File: src/rtl/spi_pkg.sv
// Shared types and helpers for the SPI slave port.
//   spi_mode_t  : frame mode latched at frame start (cpol, cpha, msb_first)
//   spi_state_t : frame tracking state
//   out_bit / shift_out / shift_in : bit-order aware shift helpers
package spi_pkg;

  localparam int BYTE_W    = 8;
  localparam int BIT_CNT_W = 3;

  typedef struct packed {
    logic cpol;
    logic cpha;
    logic msb_first;
  } spi_mode_t;

  typedef enum logic {
    ST_IDLE  = 1'b0,
    ST_FRAME = 1'b1
  } spi_state_t;

  // Bit that goes onto MISO next.
  function automatic logic out_bit(input logic [BYTE_W-1:0] b, input logic msb_first);
    return msb_first ? b[BYTE_W-1] : b[0];
  endfunction

  // Drop the bit just driven.
  function automatic logic [BYTE_W-1:0] shift_out(input logic [BYTE_W-1:0] b,
                                                  input logic msb_first);
    return msb_first ? {b[BYTE_W-2:0], 1'b0} : {1'b0, b[BYTE_W-1:1]};
  endfunction

  // MSB-first fills from the LSB upward; LSB-first fills from the MSB downward.
  function automatic logic [BYTE_W-1:0] shift_in(input logic [BYTE_W-1:0] b,
                                                 input logic bit_in,
                                                 input logic msb_first);
    return msb_first ? {b[BYTE_W-2:0], bit_in} : {bit_in, b[BYTE_W-1:1]};
  endfunction

endpackage

File: src/rtl/spi_sync_edge.sv
// Multi-flop synchronizer with registered edge pulses.
//   clk, nrst : system clock, async active-low reset
//   d         : asynchronous input
//   q         : synchronized level
//   rise/fall : one-cycle pulses, one register after q changes
module spi_sync_edge #(
  parameter int unsigned DEPTH   = 2,
  parameter logic        RST_VAL = 1'b0
) (
  input  logic clk,
  input  logic nrst,
  input  logic d,
  output logic q,
  output logic rise,
  output logic fall
);

  logic [DEPTH-1:0] chain;
  logic             prev;

  always_ff @(posedge clk or negedge nrst) begin
    if (!nrst) begin
      chain <= {DEPTH{RST_VAL}};
      prev  <= RST_VAL;
      rise  <= 1'b0;
      fall  <= 1'b0;
    end else begin
      chain <= {chain[DEPTH-2:0], d};
      prev  <= chain[DEPTH-1];
      rise  <= chain[DEPTH-1] & ~prev;
      fall  <= ~chain[DEPTH-1] & prev;
    end
  end

  assign q = chain[DEPTH-1];

endmodule

File: src/rtl/spi_slave_port.sv
// Byte-oriented SPI slave, oversampled in the clk domain.
//   spi_clk/spi_mosi/spi_cs_n : async pins from the master
//   spi_miso, spi_miso_oe     : serial data back, enabled while in a frame
//   cpol/cpha/msb_first       : mode, latched at frame start
//   tx_data/tx_valid/tx_ready : one-entry TX holding register
//   rx_data/rx_valid/rx_ready : RX output register
//   rx_overrun, tx_underrun   : one-cycle error pulses
//   frame_active              : synchronized, inverted spi_cs_n
module spi_slave_port
  import spi_pkg::*;
#(
  parameter int unsigned        SYNC_STAGES = 2,
  parameter logic [BYTE_W-1:0]  IDLE_BYTE   = 8'hFF
) (
  input  logic              clk,
  input  logic              nrst,
  input  logic              cpol,
  input  logic              cpha,
  input  logic              msb_first,
  input  logic              spi_clk,
  input  logic              spi_mosi,
  input  logic              spi_cs_n,
  output logic              spi_miso,
  output logic              spi_miso_oe,
  input  logic [BYTE_W-1:0] tx_data,
  input  logic              tx_valid,
  output logic              tx_ready,
  output logic [BYTE_W-1:0] rx_data,
  output logic              rx_valid,
  input  logic              rx_ready,
  output logic              rx_overrun,
  output logic              tx_underrun,
  output logic              frame_active
);

  logic sclk_level_unused, sclk_rise, sclk_fall;
  logic cs_level, cs_rise, cs_fall;
  logic [SYNC_STAGES-1:0] mosi_sync;
  logic mosi_bit;

  spi_sync_edge #(.DEPTH(SYNC_STAGES), .RST_VAL(1'b0)) u_sclk_sync (
    .clk(clk), .nrst(nrst), .d(spi_clk),
    .q(sclk_level_unused), .rise(sclk_rise), .fall(sclk_fall)
  );

  spi_sync_edge #(.DEPTH(SYNC_STAGES), .RST_VAL(1'b1)) u_cs_sync (
    .clk(clk), .nrst(nrst), .d(spi_cs_n),
    .q(cs_level), .rise(cs_rise), .fall(cs_fall)
  );

  always_ff @(posedge clk or negedge nrst) begin
    if (!nrst) mosi_sync <= '0;
    else       mosi_sync <= {mosi_sync[SYNC_STAGES-2:0], spi_mosi};
  end
  assign mosi_bit = mosi_sync[SYNC_STAGES-1];

  spi_state_t            state_q, state_d;
  spi_mode_t             mode_q;
  logic [BIT_CNT_W-1:0]  bit_cnt;
  logic [BYTE_W-1:0]     rx_shift, tx_shift, tx_hold;
  logic                  tx_full, first_byte;

  logic lead_edge, trail_edge, sample_edge, shift_edge, byte_done, load_req;
  logic [BYTE_W-1:0] rx_next, load_byte, shift_src;

  always_ff @(posedge clk or negedge nrst) begin
    if (!nrst) state_q <= ST_IDLE;
    else       state_q <= state_d;
  end

  // Frame edges win over a same-cycle clock edge.
  always_comb begin
    state_d = state_q;
    if (cs_fall)      state_d = ST_FRAME;
    else if (cs_rise) state_d = ST_IDLE;
  end

  always_comb begin
    lead_edge   = 1'b0;
    trail_edge  = 1'b0;
    if (state_q == ST_FRAME && !cs_fall && !cs_rise) begin
      lead_edge  = mode_q.cpol ? sclk_fall : sclk_rise;
      trail_edge = mode_q.cpol ? sclk_rise : sclk_fall;
    end
    sample_edge = mode_q.cpha ? trail_edge : lead_edge;
    shift_edge  = mode_q.cpha ? lead_edge  : trail_edge;
    byte_done   = sample_edge && (bit_cnt == '1);
    rx_next     = shift_in(rx_shift, mosi_bit, mode_q.msb_first);
    load_byte   = tx_full ? tx_hold : IDLE_BYTE;
    // cpha=0 reloads at the wrap; cpha=1 reloads on the leading edge that
    // starts every byte after the first (the first came from frame start).
    load_req    = cs_fall
               || (byte_done && !mode_q.cpha)
               || (shift_edge && mode_q.cpha && bit_cnt == '0 && !first_byte);
    shift_src   = (mode_q.cpha && bit_cnt == '0 && !first_byte) ? load_byte : tx_shift;
  end

  always_ff @(posedge clk or negedge nrst) begin
    if (!nrst) begin
      mode_q      <= '0;
      bit_cnt     <= '0;
      rx_shift    <= '0;
      tx_shift    <= '0;
      tx_hold     <= '0;
      tx_full     <= 1'b0;
      first_byte  <= 1'b0;
      spi_miso    <= 1'b1;
      rx_data     <= '0;
      rx_valid    <= 1'b0;
      rx_overrun  <= 1'b0;
      tx_underrun <= 1'b0;
    end else begin
      rx_overrun  <= 1'b0;
      tx_underrun <= 1'b0;

      if (load_req) begin
        if (tx_full) tx_full     <= 1'b0;
        else         tx_underrun <= 1'b1;
      end
      if (tx_valid && !tx_full) begin
        tx_hold <= tx_data;
        tx_full <= 1'b1;
      end

      if (rx_valid && rx_ready) rx_valid <= 1'b0;
      if (byte_done) begin
        if (!rx_valid || rx_ready) begin
          rx_data  <= rx_next;
          rx_valid <= 1'b1;
        end else begin
          rx_overrun <= 1'b1;
        end
      end

      if (cs_fall) begin
        mode_q     <= '{cpol: cpol, cpha: cpha, msb_first: msb_first};
        bit_cnt    <= '0;
        rx_shift   <= '0;
        first_byte <= 1'b1;
        if (cpha) begin
          tx_shift <= load_byte;
        end else begin
          spi_miso <= out_bit(load_byte, msb_first);
          tx_shift <= shift_out(load_byte, msb_first);
        end
      end else if (cs_rise) begin
        bit_cnt  <= '0;
        spi_miso <= 1'b1;
      end else begin
        if (sample_edge) begin
          rx_shift <= rx_next;
          bit_cnt  <= bit_cnt + 3'd1;
          // Whole byte parked; the following trailing edge drives its first bit.
          if (byte_done && !mode_q.cpha) tx_shift <= load_byte;
        end
        if (shift_edge) begin
          first_byte <= 1'b0;
          spi_miso   <= out_bit(shift_src, mode_q.msb_first);
          tx_shift   <= shift_out(shift_src, mode_q.msb_first);
        end
      end
    end
  end

  assign tx_ready     = ~tx_full;
  assign spi_miso_oe  = (state_q == ST_FRAME);
  assign frame_active = ~cs_level;

endmodule

File: config.mk
export PLATFORM = ihp-sg13g2
export DESIGN_NAME = spi_slave_port
export DESIGN_NICKNAME = d
export VERILOG_FILES = /design/src/rtl/spi_pkg.sv /design/src/rtl/spi_sync_edge.sv /design/src/rtl/spi_slave_port.sv
export SDC_FILE = /design/constraint.sdc
export NUM_CORES = 1
export LEC_CHECK = 0
export BUFFER_PORTS_ARGS = -buffer_cell sg13g2_buf_1
export CORE_UTILIZATION = 40
export DETAILED_ROUTE_END_ITERATION = 6
export GPL_ROUTABILITY_DRIVEN = 0
export PLACE_DENSITY = 0.67
export SYNTH_ARGS = -nofsm -noshare
export SYNTH_HDL_FRONTEND = slang
export SYNTH_HIERARCHICAL = 1
export SYNTH_SLANG_ARGS = --single-unit
File: constraint.sdc
create_clock -name clk -period 3.6 [get_ports clk]
set_input_delay 0.18 -clock clk [delete_from_list [all_inputs] [get_ports clk]]
set_output_delay 0.18 -clock clk [all_outputs]
set_load 0.01 [all_outputs]
==> results of run 1 <==
cells by family after synthesis:
family	Yosys count	share of synthesized area
flip-flops	57	0.517
AO/OA/AOI/OAI	54	0.104
buffers and inverters	34	0.0500
XOR/XNOR	4	0.0107
AND/OR/NAND/NOR	81	0.134
multiplexers	48	0.184
flip-flops by register name (all words and copies together) (netlist names), 2 cells and up:
signal	count
rx_shift	8
mosi_sync	2
u_cs_sync/chain	2
u_sclk_sync/chain	2
bit_cnt	3
mode_q	3
tx_shift	8
rx_data	8
tx_hold	8
per-layer routing:
layer / global-route usage / vias up / wire, microns
Metal1: - / 1160 / -
Metal2: 0.136 / 964 / 4640
Metal4: 0 / 0 / 78
Metal5: 0 / - / 0
Metal3: 0.0935 / 22 / 4110
synth_stat cells, types with 6 or more instances:
cell type  count
dfrbpq_1      57
mux2_1        40
o21ai_1       20
inv_1         18
nand2_1       18
a21oi_1       13
nand2b_1      13
nor2b_1       11
nor2_1        10
a21o_1         8
buf_1          8
nand3_1        8
a22oi_1        7
a221oi_1       6
and2_1         6
mux4_1         6
final cells by class:
cell class | instances | area (sq um) | area share
Clock buffer | 17 | 392 | 0.0635
Multi-Input combinational cell | 187 | 2340 | 0.379
Timing Repair Buffer | 63 | 512 | 0.0829
Sequential cell | 57 | 2790 | 0.452
Inverter | 18 | 98.0 | 0.0159
Clock inverter | 7 | 38.1 | 0.00617
power by group:
group	internal [uW]	switching, uW
combinational	156	144
clock	340	182
sequential	969	49.9
total	1460	376
through the flow:
step / total power (uW) / cell area, sq um / hold WS, ps / setup WS [ps]
after floorplan: 1250 / 5410 / 184 / 2460
after global placement: 1320 / 5650 / 184 / 2210
after detailed placement: 1320 / 5650 / 184 / 2180
after CTS: 1850 / 6140 / 2.90 / 2120
after global routing: 1930 / 6170 / 13.3 / 2010
final: 1840 / 6170 / 41.0 / 2140
critical path: stages (launching register included):
cell and delay [ps]:
dfrbpq_1 230, xor2_1 210, mux2_2 170, and2_1 100, nand3b_1 390, mux2_1 240
worst max path at each step:
stage / end / from / cells past startpoint
floorplan: rx_data[0] / mode_q[2] / 6
global placement: rx_data[6] / mode_q[2] / 5
detailed placement: rx_data[0] / mode_q[2] / 5
CTS: rx_data[4] / mode_q[2] / 5
global route: rx_data[4] / mode_q[2] / 5
finish: rx_data[4] / mode_q[2] / 5
==> results.toml, run 1 <==
[outcome]
outcome = "complete, but fails checks"
failed_checks = "fanout limit"

[floorplan]
die_area_sq_um = 22900
start_util = 0.412
num_rows = 30
tap_cells = 0
chipHeight_microns = 151
ios = 33
core_sq_um = 13100
die-width_microns = 151

[routing]
drt_iter0_markers = 83
antenna_left = 0
wl_per_cell_microns = 25.3
vias_per_cell = 6.15
drc = 0
drtPass1Iterations = 4
via_count = 2146
routed_wl_microns = 8820

[logic_synthesis]
synth.distinct_cells = 31
synth_area_leaders = "dfrbpq_1, mux2_1, mux4_1"
syn_area_per_cell_sq_um = 19.4
synthesis.area_sq_um = 5410
synthCells = 278
synth_nets = 296
yosysSeqAreaShare = 0.517
synth_top_area_frac = 0.517
synth_flop_cell = "dfrbpq_1"
ys_seq_elements = 57
synth_area_leader_cell = "dfrbpq_1"
yosys_warnings = 5

[grt]
antenna_found_initial = 0
grt.total_usage = 0.0562
grt_pass1_vias = 2334
grt_pass1_wl_microns = 14600
overflow = 0
grt_max_degree = 17

[final_layout]
fillers = 772
antennaDiodeCount = 0
layout.cells.non_filler = 349
fin_nets = 362
final_util = 0.471
area_delta_synth_final_pct = 14.2
drive_above_1_share = 0.0745
final_cell_mix = "dfrbpq_1, buf_1, mux2_1, inv_1, o21ai_1"

[setup_path]
worstReg2RegStart = "mode_q[2]"
reg2reg_to = "rx_data[4]"
setup.worst_path.start_class = "flop"
crit_arrival_ps = 1670
end_kind = "flop"
path_max_fanout = 8
crit_required_ps = 3800
timing.reg2reg.setup_slack_ps = 2140
worstSetupPathType = "flop to flop"
r2r_cells = 5

[sta]
fanout_violations = 1
rsz0062_at_grt = "no"
fin_crit_ps = 1460
clock_skew_ps = 5.17
relSlewSlack = 0.813
fin_crit_sh = 0.406
hold_viol_final = 0
worst_slew_pin_slew_ps = 469
finalSetupTns_ps = 0
setup_viol_count_final = 0
drv_slew = 0
max_freq_ghz = 0.683

[cts]
clock-sinks = 57
cts-resized-gates = 0
clockBufferDepth = 2
cts_tree = "done"
cts-root-buf = "buf_4"
insertion_delay_ps = 330
cts_max_level = 4
hold_buffers = 4
cts_setup_buffers = 0
clkTransAtPathRegs_ps = 30
cts_buffers = 17

[power]
ir_drop_v = 0.00449
leakage_uw = 0.468
power_density_nw_per_um2 = 298

[job]
cap_violations = 0

[hold_path]
hold_class = "primary input to flop"
hold_path_end = "tx_hold[3]"
hold_path_depth = 2
hp-start = "tx_data[3]"

[placement]
place_inst = 319
hpwl_microns = 6720
port_buffers = 32
No activity file was read; power rests on OpenSTA's default activity.
==> run 2: changes to the inputs <==
==> constraint.sdc (replaced) <==
create_clock -name clk -period 1.5 [get_ports clk]
set_input_delay 0.075 -clock clk [delete_from_list [all_inputs] [get_ports clk]]
set_output_delay 0.075 -clock clk [all_outputs]
set_load 0.01 [all_outputs]
==> run 2 against run 1 <==
Compared with the run above:
- the run still ends with fanout limit unresolved
- fmax is 11% higher
- final cell count grew 4.6%
- combinational power increased by 150%
==> results.toml, run 2 (synthesis results as in run 1) <==
[routing]
wl_per_cell_microns = 24.4
drtPass1Iterations = 4
drc = 0
vias_per_cell = 6.06
antenna_left = 0
routed_wl_microns = 8910
drt_iter0_markers = 114
via_count = 2211

[floorplan]
ios = 33
tap_cells = 0
num_rows = 30
die_area_sq_um = 22900
start_util = 0.412
die-width_microns = 151
chipHeight_microns = 151
core_sq_um = 13100

[setup_path]
worstSetupPathType = "flop to flop"
end_kind = "flop"
crit_arrival_ps = 1510
worstReg2RegStart = "u_cs_sync/fall"
r2r_cells = 7
setup.worst_path.start_class = "flop"
slowest_stage = "dfrbpq_1"
path_max_fanout = 7
timing.reg2reg.setup_slack_ps = 180
path_cells = "nor2_2, buf_1, and3_2, a221oi_1, buf_1, a22oi_1, o21ai_1"
crit_required_ps = 1690
reg2reg_to = "tx_shift[3]"
cp_slowest_stage_delay_ps = 260
cp_common_cell = "buf_1"

[sta]
fin_crit_sh = 0.878
rsz0062_at_grt = "no"
clock_skew_ps = 4.75
fanout_violations = 1
hold_viol_final = 0
fin_crit_ps = 1320
relSlewSlack = 0.880
worst_slew_pin_slew_ps = 301
max_freq_ghz = 0.760
finalSetupTns_ps = 0
drv_slew = 0
setup_viol_count_final = 0

[grt]
grt.total_usage = 0.0562
antenna_found_initial = 0
grt_pass1_wl_microns = 14700
grt_max_degree = 17
grt_pass1_vias = 2417
overflow = 0

[final_layout]
final_cell_mix = "buf_1, dfrbpq_1, mux2_1, inv_1, o21ai_1"
fin_nets = 378
antennaDiodeCount = 0
final_common_cell = "buf_1"
drive_above_1_share = 0.0849
area_delta_synth_final_pct = 18.1
fillers = 755

[cts]
insertion_delay_ps = 330
clock-sinks = 57
cts-root-buf = "buf_4"
cts_tree = "done"
clkTransAtPathRegs_ps = 30
clockBufferDepth = 2
cts_max_level = 4
cts_buffers = 17

[outcome]
outcome = "complete, but fails checks"
failed_checks = "fanout limit"

[placement]
port_buffers = 32
hpwl_microns = 6760

[job]
cap_violations = 0

[hold_path]
hp-start = "tx_valid"
hold_class = "primary input to flop"
hold_path_end = "tx_hold[1]"
hold_path_depth = 4

[power]
power_density_nw_per_um2 = 697
ir_drop_v = 0.0214
leakage_uw = 0.459
p_total_uw = 4450
run 2: cell count changes in the layout (fill, tap and decap cells not counted), sizes merged:
cell         change
buf              +8
dlygate4sd3      +8
run 2: final cells by class:
cell class | count | area (sq um) | share of cell area
Sequential cell | 57 | 2790 | 0.437
Multi-Input combinational cell | 187 | 2340 | 0.367
Timing Repair Buffer | 79 | 720 | 0.113
Clock buffer | 17 | 392 | 0.0614
Inverter | 18 | 98.0 | 0.0153
Clock inverter | 7 | 38.1 | 0.00597
run 2: how the worst max path moves through the flow:
stage | from | endpoint | slack [ps]
finish | u_cs_sync/fall | tx_shift[3] | 180
global route | u_cs_sync/fall | tx_shift[3] | 80
CTS | mode_q[2] | rx_data[1] | 70
detailed placement | mode_q[2] | rx_data[6] | 70
global placement | mode_q[2] | rx_data[7] | 130
floorplan | mode_q[2] | rx_data[0] | 360
run 2: per-stage QoR:
| stage | std cells | setup slack, ps | cell area, sq um | util | hold WS (ps) |
|---|---|---|---|---|---|
| finish | 365 | 183 | 6380 | 0.487 | 78.4 |
| global route | 365 | 84.3 | 6380 | 0.487 | 79.5 |
| CTS | 364 | 66.0 | 6370 | 0.485 | 74.5 |
| detailed placement | 326 | 71.9 | 5710 | 0.435 | 159 |
| global placement | 326 | 132 | 5710 | 0.435 | 159 |
| floorplan | 278 | 362 | 5410 | - | 107 |
run 2: what timing repair did:
action,in CTS,in global routing
setup buffers,0,1
setup endpoints to repair,0,8
hold buffers,14,0
hold endpoints to repair,15,0
resized for setup,0,0
run 2: critical path, delay by kind of cell, from the launching register on:
family,cells,cell delay (ps)
buffers and inverters,2,310
AO/OA/AOI/OAI,3,420
flip-flops,1,260
AND/OR/NAND/NOR,2,200
run 2: report_power, final:
group	internal (uW)	total [uW]	switching (uW)
sequential	2330	2450	123
clock	815	1250	438
combinational	391	744	353
run 2: routing by layer:
layer,up-vias,wire length (microns),GRT usage,share of wire
Metal5,-,0,0,0
Metal4,0,207,0.000990,0.023
Metal3,31,4030,0.0908,0.45
Metal2,985,4670,0.139,0.52
Metal1,1195,-,-,-
